==> config.mk <==
export PLATFORM = asap7
export DESIGN_NAME = out_port_display
export DESIGN_NICKNAME = d
export VERILOG_FILES = /design/src/rtl/out_port_pkg.sv /design/src/rtl/out_port_display_hex_to_seg7.sv /design/src/rtl/out_port_display.sv
export SDC_FILE = /design/constraint.sdc
export NUM_CORES = 1
export LEC_CHECK = 0
export BUFFER_PORTS_ARGS = -buffer_cell BUFx4_ASAP7_75t_R
export CAP_MARGIN = 40
export CELL_PAD_IN_SITES_DETAIL_PLACEMENT = 0
export CELL_PAD_IN_SITES_GLOBAL_PLACEMENT = 2
export CORE_UTILIZATION = 31
export CORNER = BC
export DETAILED_ROUTE_END_ITERATION = 6
export GPL_ROUTABILITY_DRIVEN = 0
export GPL_TIMING_DRIVEN = 0
export PLACE_DENSITY_LB_ADDON = 0.1
export SLEW_MARGIN = 20
export SYNTH_ARGS = -nofsm -noshare
export SYNTH_HDL_FRONTEND = slang
export SYNTH_SLANG_ARGS = --single-unit
==> constraint.sdc <==
# times in ps, capacitances in fF
create_clock -name clock -period 2120 [get_ports clock]
set_clock_uncertainty 10 [all_clocks]
set_input_delay 106 -clock clock [delete_from_list [all_inputs] [get_ports clock]]
set_output_delay 106 -clock clock [all_outputs]
set_load 0.5 [all_outputs]
==> src/rtl/out_port_pkg.sv <==
// Shared definitions for the OUT-port display responder:
// slot/digit geometry, hex glyphs and output polarity helper.
package out_port_pkg;

    localparam int NUM_SLOTS  = 8;
    localparam int NUM_DIGITS = 8;

    typedef logic [31:0] slot_word_t;
    typedef logic [2:0]  slot_idx_t;
    typedef logic [2:0]  digit_idx_t;
    typedef logic [6:0]  glyph_t;

    localparam digit_idx_t DIGIT_LAST = 3'd7;

    // Active-high glyphs, bit order {g,f,e,d,c,b,a}
    localparam glyph_t SEG_0     = 7'b0111111;
    localparam glyph_t SEG_1     = 7'b0000110;
    localparam glyph_t SEG_2     = 7'b1011011;
    localparam glyph_t SEG_3     = 7'b1001111;
    localparam glyph_t SEG_4     = 7'b1100110;
    localparam glyph_t SEG_5     = 7'b1101101;
    localparam glyph_t SEG_6     = 7'b1111101;
    localparam glyph_t SEG_7     = 7'b0000111;
    localparam glyph_t SEG_8     = 7'b1111111;
    localparam glyph_t SEG_9     = 7'b1101111;
    localparam glyph_t SEG_A     = 7'b1110111;
    localparam glyph_t SEG_B     = 7'b1111100;
    localparam glyph_t SEG_C     = 7'b0111001;
    localparam glyph_t SEG_D     = 7'b1011110;
    localparam glyph_t SEG_E     = 7'b1111001;
    localparam glyph_t SEG_F     = 7'b1110001;
    localparam glyph_t SEG_BLANK = 7'b0000000;

    // Map an active-high pin vector onto the board polarity
    function automatic logic [7:0] to_pins(
        input logic [7:0] v,
        input bit         active_low
    );
        return active_low ? ~v : v;
    endfunction

endpackage

==> src/rtl/out_port_display_hex_to_seg7.sv <==
// Combinational hex nibble to active-high seven-segment glyph.
// Polarity and decimal point are handled by the caller.
module hex_to_seg7
    import out_port_pkg::*;
(
    input  logic [3:0] i_nib,
    output glyph_t     o_glyph
);

    // Pure lookup of the standard hex glyph set
    always_comb begin
        o_glyph = SEG_BLANK;
        case (i_nib)
            4'h0: o_glyph = SEG_0;
            4'h1: o_glyph = SEG_1;
            4'h2: o_glyph = SEG_2;
            4'h3: o_glyph = SEG_3;
            4'h4: o_glyph = SEG_4;
            4'h5: o_glyph = SEG_5;
            4'h6: o_glyph = SEG_6;
            4'h7: o_glyph = SEG_7;
            4'h8: o_glyph = SEG_8;
            4'h9: o_glyph = SEG_9;
            4'hA: o_glyph = SEG_A;
            4'hB: o_glyph = SEG_B;
            4'hC: o_glyph = SEG_C;
            4'hD: o_glyph = SEG_D;
            4'hE: o_glyph = SEG_E;
            4'hF: o_glyph = SEG_F;
            default: o_glyph = SEG_BLANK;
        endcase
    end

endmodule

==> src/rtl/out_port_display.sv <==
// OUT-port responder: captures value pairs into 8 slots and
// scans the selected slot onto an 8-digit seven-segment display.
module out_port_display
    import out_port_pkg::*;
#(
    parameter int SCAN_DIV       = 50000,
    parameter bit SEG_ACTIVE_LOW = 1'b1
) (
    input  logic        clock,
    input  logic        reset,
    input  logic        outdisplay,
    input  logic [2:0]  outsel,
    input  logic [15:0] outval1,
    input  logic [15:0] outval2,
    input  logic [2:0]  view_sel,
    output logic [7:0]  seg,
    output logic [7:0]  an,
    output logic [7:0]  updated,
    output logic [2:0]  last_sel
);

    localparam logic [15:0] DIV_LAST = 16'(SCAN_DIV - 1);
    localparam logic [7:0]  PIN_IDLE = to_pins(8'h00, SEG_ACTIVE_LOW);

    slot_word_t  r_slots [NUM_SLOTS];
    slot_idx_t   r_last_sel;
    logic [7:0]  r_updated;
    logic [15:0] r_div;
    digit_idx_t  r_digit;
    logic [7:0]  r_seg;
    logic [7:0]  r_an;

    logic        w_tick;
    logic        w_frame_end;
    slot_word_t  w_view_word;
    logic [3:0]  w_nib;
    glyph_t      w_glyph;
    logic        w_dp;
    logic [7:0]  w_seg_hi;
    logic [7:0]  w_an_hi;
    logic [7:0]  w_upd_next;

    // Capture the value pair into the addressed slot on a strobe
    always_ff @(posedge clock or posedge reset) begin
        if (reset) begin
            for (int i = 0; i < NUM_SLOTS; i++) begin
                r_slots[i] <= '0;
            end
            r_last_sel <= '0;
        end else if (outdisplay) begin
            r_slots[outsel] <= {outval1, outval2};
            r_last_sel      <= outsel;
        end
    end

    // Digit dwell divider: terminal count yields a one-cycle tick
    always_ff @(posedge clock or posedge reset) begin
        if (reset) begin
            r_div <= '0;
        end else if (w_tick) begin
            r_div <= '0;
        end else begin
            r_div <= r_div + 16'd1;
        end
    end

    assign w_tick      = (r_div == DIV_LAST);
    assign w_frame_end = w_tick && (r_digit == DIGIT_LAST);

    // Advance the scanned digit on each tick, wrapping 7 -> 0
    always_ff @(posedge clock or posedge reset) begin
        if (reset) begin
            r_digit <= '0;
        end else if (w_tick) begin
            r_digit <= r_digit + 3'd1;
        end
    end

    // Viewed slot flag drops after a full frame; a capture wins
    always_comb begin
        w_upd_next = r_updated;
        if (w_frame_end) begin
            w_upd_next[view_sel] = 1'b0;
        end
        if (outdisplay) begin
            w_upd_next[outsel] = 1'b1;
        end
    end

    // Hold the per-slot written-since-viewed flags
    always_ff @(posedge clock or posedge reset) begin
        if (reset) begin
            r_updated <= '0;
        end else begin
            r_updated <= w_upd_next;
        end
    end

    assign w_view_word = r_slots[view_sel];
    assign w_nib       = w_view_word[{r_digit, 2'b00} +: 4];

    hex_to_seg7 u_hex (
        .i_nib   (w_nib),
        .o_glyph (w_glyph)
    );

    assign w_dp     = (r_digit == '0) && r_updated[view_sel];
    assign w_seg_hi = {w_dp, w_glyph};
    assign w_an_hi  = 8'h01 << r_digit;

    // Register pin drive so segments and anodes switch together
    always_ff @(posedge clock or posedge reset) begin
        if (reset) begin
            r_seg <= PIN_IDLE;
            r_an  <= PIN_IDLE;
        end else begin
            r_seg <= to_pins(w_seg_hi, SEG_ACTIVE_LOW);
            r_an  <= to_pins(w_an_hi, SEG_ACTIVE_LOW);
        end
    end

    assign seg      = r_seg;
    assign an       = r_an;
    assign updated  = r_updated;
    assign last_sel = r_last_sel;

endmodule

==> reports/qor.txt, run 1 <==
Final setup viols - 0
worst reg2reg path depth - 9
# DRC - 0
largest net degree at the start of global routing - 45
worst hold slack - 28.9 ps
first-pass GRT wire length - 9780 um
Setup crit end kind - register
post-synthesis simple-gate area fraction - 18.0%
CTS tree - done
HP Class - register to register
xor/xnor cell area share of the yosys netlist - 0.957%
Max-Cap Viols - 0
Netlist cell types - 45
Adder-Cell Fraction of Synth Area - 0.0603%
P_sw - 0.169 mW
Internal Power - 0.409 mW
Pins Over Slew Limit - 0
vias per inst - 7.74
Clock power frac - 29.6%
main flop type after synthesis - DFFASRHQNx1
fillers - 3415
total core area - 693 sq um
total power - 0.577 mW
routed wire length - 7060 um
Starting Density - 31.4%
Final HPWL DP - 4680 um
worst setup margin - 1778 ps
Leak Pwr - 131 nW
non-filler cells, final - 2004
Seq pwr share - 47.0%
All-Layer GR Usage - 10.1%
Yosys top cell area share - 52.6%
mapped cell area - 218 sq um
Layout Nets - 1794
cell chain of the critical path - BUFx4, BUFx6f, BUFx6f, BUFx4f, AND3x4, AO221x1, AO21x1, AOI221x1, AOI22x1, NOR2x1, AND2x2, OR4x1
Tmin final - 342 ps
Critical Path Stages - 12
layout cell share with drive strength beyond 1 - 34.5%
Critical Path AT - 392 ps
Max-slew headroom - 67.7%
status - complete, no violations
P&R area growth vs syn - 16.8%
Fmax - 2920 MHz
GR Overflow Total - 0
share of synthesized registers carrying an async set or reset - 100%
clock buffer depth - 3
post-placement setup slack - 1714 ps
Fin Setup TNS - 0 ps
clock slew at reported path FFs - 14 ps
RSZ-0062 raised after global routing - false
Mean Syn Cell Area - 0.160 sq um
VDD IR-drop max - 0.000729 V
DR pass1 iterations - 4
synth warn - 1
Mapped Cells - 1358
main combinational cell family by area after synthesis - compound AO/OA/AOI/OAI gates
die area - 812 sq um
total number of vias - 15.5k
post-route clock period utilization - 16.1%
crit-path max FO - 10
synth top area cells - DFFASRHQNx1 (53%), OA21x2 (13%), NAND2x1 (12%)
CTS Root Buffer Type - BUFx8
Chip Width - 28.5 um
Yosys reg bits - 302
DR WL/cell - 3.52 um
Num CTS Buffers - 19
critical path type - input port to register
postcts setup bufs - 0
Hold-fix buffers, CTS - 0
CTS sink cnt - 302
clock insertion delay at the later pin of the skew report - 70 ps
most frequent cells in the layout - DFFASRHQNx1 (302), TIEHIx1 (302), NAND2x1 (298), OA21x2 (269), BUFx2 (74)
vias in the first global route - 13.4k
Post-CTS Resized - 0
hold violation total from the final report - 0
Comb pwr share - 23.5%
delay of the slowest cell on the worst path - 36 ps
Hold Path Depth - 1
ANT cells - 0
WP buf/inv - 4
1st-iter DRT viols - 298
DRT antenna net count - 0
Die Span Y - 28.5 um
slowest CP cell - AOI22x1
number of cells after detailed placement - 1975
# rows - 97
Compound-Gate Fraction of Synth Area - 23.4%
Top delay family on crit path - compound AO/OA/AOI/OAI gates
sequential share of the synthesized area - 52.6%
Tightest Pin Transition - 103 ps
Startpoint Class - input port
sw frac - 29.2%
Port Buffers - 66
most used cell, CP - BUFx6f
Yosys top cell by area - DFFASRHQNx1
I/O pin count - 68
PwrDens - 2270 nW/um^2
htree depth - 1
CP required - 2170 ps
-- registers in the layout (all words and copies together), names as in the netlist --
register and flops:
seg 8, r_digit 3, r_slots 256, last_sel 3, an 8, r_div 16
updated 8
-- cell families (layout without fill, tap and decap cells) --
family                     after synthesis  count (layout)
AOI/OAI and AO/OA                      442             442
xor gates and xnor gates                13              13
adders and majority gates                1               1
buffers and inverters                  166             268
DFF                                    302             302
other                                    1             302
and+or+nand+nor                        433             433
-- worst reg2reg max path, stage delays in order (launching register included) --
cell and delay [ps]:
DFFASRHQNx1 55, OR4x1 46, OR5x1 42, OR2x2 24
OR3x1 29, OR3x1 26, OR2x2 21, NOR2x1 11
OR2x2 19, OAI21x1 7
-- cells in the mapped netlist, types with 8 or more instances --
library cell  number
AND2x2            26
AND3x1            10
AO21x1            20
BUFx2             70
BUFx3             10
BUFx6f             8
DFFASRHQNx1      302
INVx1             71
NAND2x1          298
NOR2x1            13
OA211x2           24
OA21x2           269
OA22x2            47
OAI22x1           39
OR2x2              9
OR3x1             28
OR4x1             23
XNOR2x2            8
-- power groups by stage --
stage | Clock [mW] | Sequential, mW | Combinational [mW]
2_1_floorplan | 0 | 0.278 | 0.111
3_3_place_gp | 0 | 0.285 | 0.133
3_5_place_dp | 0 | 0.275 | 0.135
4_1_cts | 0.173 | 0.271 | 0.136
5_1_grt | 0.179 | 0.273 | 0.142
6_report | 0.171 | 0.271 | 0.135
-- path summary, 6_finish.rpt --
kind / start / end / slack (ps)
worst min-delay path: updated[3] / updated[3] / 29
max in group asynchronous: reset / r_slots[123] / 1898
worst min register to register: updated[3] / updated[3] / 29
worst max-delay path: view_sel[0] / seg[3] / 1778
min in group asynchronous: reset / r_slots[171] / 46
worst max register to register: r_div[0] / r_div[15] / 1823
-- final cells by class --
type	count	area (sq um)	area share (%)
clock buffer	28	6.94	2.73
inverter	74	3.31	1.30
buffer	92	7.61	2.99
clock inverter	1	0.350	0.138
tie	302	13.2	5.19
multi-input combinational	889	92.3	36.3
sequential	302	114	45.0
timing repair buffer	73	8.98	3.53
tap	243	7.09	2.79
-- per-stage QoR --
| step | cell area (sq um) | utilization [%] |
|---|---|---|
| after global routing | 254 | 36.7 |
| after detailed placement | 247 | 35.6 |
| after floorplan | 231 | - |
| after global placement | 245 | 35.3 |
| after CTS | 254 | 36.7 |
| final | 254 | 36.7 |
-- routing by layer --
layer	part of all wire, %	wire [um]	vias up	track usage (%)
M1	-	-	5131	-
M2	43	3060	9618	25.5
M3	49	3480	695	20.7
M4	6.2	436	74	1.96
M5	1.3	91	0	1.14
M6	0	0	0	0
M7	0	0	-	0
Power figures use the tool's default switching activity.
==> run 2: changes to the inputs <==
- clock period: 2120 -> 315 ps (I/O delays scaled with it)
==> reports/qor.txt, run 2 (same netlist as run 1, synthesis figures left out) <==
crit-path max FO - 6
total number of vias - 16.3k
CTS tree - done
Setup crit end kind - register
most frequent cells in the layout - DFFASRHQNx1 (302), TIEHIx1 (302), NAND2x1 (298), OA21x2 (269), BUFx2 (244)
cell chain of the critical path - OR4x1, OR5x1, OR2x2, OR3x1, OR3x1, OR2x2, NOR2x1, OR2x2, AOI21x1
Layout Nets - 1962
die area - 812 sq um
Top delay family on crit path - simple AND/OR/NAND/NOR gates
first-pass GRT wire length - 9980 um
worst hold slack - 3.95 ps
clock insertion delay at the later pin of the skew report - 70 ps
Top reg by flops - r_slots
CTS sink cnt - 302
Final setup viols - 0
Max-Cap Viols - 0
Fin Setup TNS - 0 ps
Num CTS Buffers - 19
Fmax - 3370 MHz
worst hold path endpoint - r_slots[250]
GRT Max-Usage Layer - M2
status - complete, no violations
Layout Utilization - 38.4%
CTS Root Buffer Type - BUFx8
total core area - 693 sq um
delay of the slowest cell on the worst path - 55 ps
Tightest Pin Transition - 265 ps
hold violation total from the final report - 0
ANT cells - 0
Largest regs - r_slots (256), r_div (16)
VDD IR-drop max - 0.00650 V
post-placement setup slack - 2.53 ps
vias in the first global route - 14.2k
non-filler cells, final - 2176
# DRC - 0
Pins Over Slew Limit - 0
wire length on M4 - 417 um
Port Buffers - 66
Critical Path AT - 348 ps
WP buf/inv - 0
layout cell share with drive strength beyond 1 - 40.3%
Internal Power - 2.84 mW
P&R area growth vs syn - 22.3%
number of cells after detailed placement - 1971
critical path type - register to register
RSZ-0062 raised after global routing - false
GR Overflow Total - 0
All-Layer GR Usage - 10.2%
M2 Routed Length - 3120 um
total power - 4.01 mW
most used cell, CP - OR2x2
routed wire length - 7100 um
DRT antenna net count - 0
I/O pin count - 68
Comb pwr share - 24.4%
DR WL/cell - 3.26 um
Chip Width - 28.5 um
R2R setup slack - 18 ps
clock slew at reported path FFs - 15 ps
Seq pwr share - 45.6%
vias per inst - 7.51
M4 GRT Util - 1.43%
Die Span Y - 28.5 um
Critical Path Stages - 9
HP Class - input port to register
Final HPWL DP - 4630 um
Startpoint Class - register
Placed Instance Area - 246 sq um
FF-to-FF End - r_div[14]
Clock power frac - 30.0%
CP required - 367 ps
M2 Resource Use GR - 26.7%
Tmin final - 297 ps
worst hold path startpoint - outval1[10]
slowest CP cell - DFFASRHQNx1
worst reg2reg path depth - 9
PwrDens - 15000 nW/um^2
clock buffer depth - 3
max reg flops - 256
M3 Use GR - 20.6%
# rows - 97
Hold Path Depth - 5
Starting Density - 31.4%
launch point of the worst reg-to-reg path - r_div[0]
1st-iter DRT viols - 330
Max-slew headroom - 17.2%
fin area - 266 sq um
sw frac - 29.1%
worst setup margin - 18.4 ps
P_sw - 1.16 mW
DR pass1 iterations - 4
largest net degree at the start of global routing - 83
DR WL M3 - 3450 um
post-route clock period utilization - 94.1%
Leak Pwr - 138 nW
htree depth - 1
run 2: worst max-delay path by stage:
stage / end / slack [ps] / from
after floorplan: an[0] / 19 / reset
after global routing: r_div[14] / 10 / r_div[0]
final: r_div[14] / 18 / r_div[0]
after detailed placement: seg[3] / 3 / view_sel[0]
after CTS: r_div[14] / 17 / r_div[0]
after global placement: an[7] / -126 / reset
run 2: power by group through the flow:
stage | sequential, mW | clock (mW) | combinational [mW]
detailed placement | 1.85 | 0 | 0.900
global placement | 1.87 | 0 | 0.892
floorplan | 1.84 | 0 | 0.747
finish | 1.83 | 1.20 | 0.977
CTS | 1.83 | 1.22 | 0.975
global route | 1.84 | 1.26 | 1.02
run 2: tightest hold or removal path, stage by stage:
cell and delay [ps]:
BUFx2 10, BUFx2 12, BUFx4 17, BUFx2 20, OA21x2 19
run 2: layout make-up:
type,instances,area (sq um)
fill,3451,427
sequential,302,114
multi-input combinational,889,92.3
timing repair buffer,241,20.3
tie,302,13.2
buffer,92,7.61
clock buffer,29,7.33
tap,243,7.09
inverter,74,3.43
clock inverter,4,0.569
run 2: per-layer routing:
layer / part of all wire (%) / vias to the layer above
M6: 0 / 0
M7: 0 / -
M4: 5.9 / 76
M5: 1.5 / 0
M2: 44 / 9966
M1: - / 5472
M3: 49 / 832
run 2: what timing repair did:
action,CTS,global route
setup buffers,0,0
endpoints found under the hold margin,386,0
hold buffers,172,0
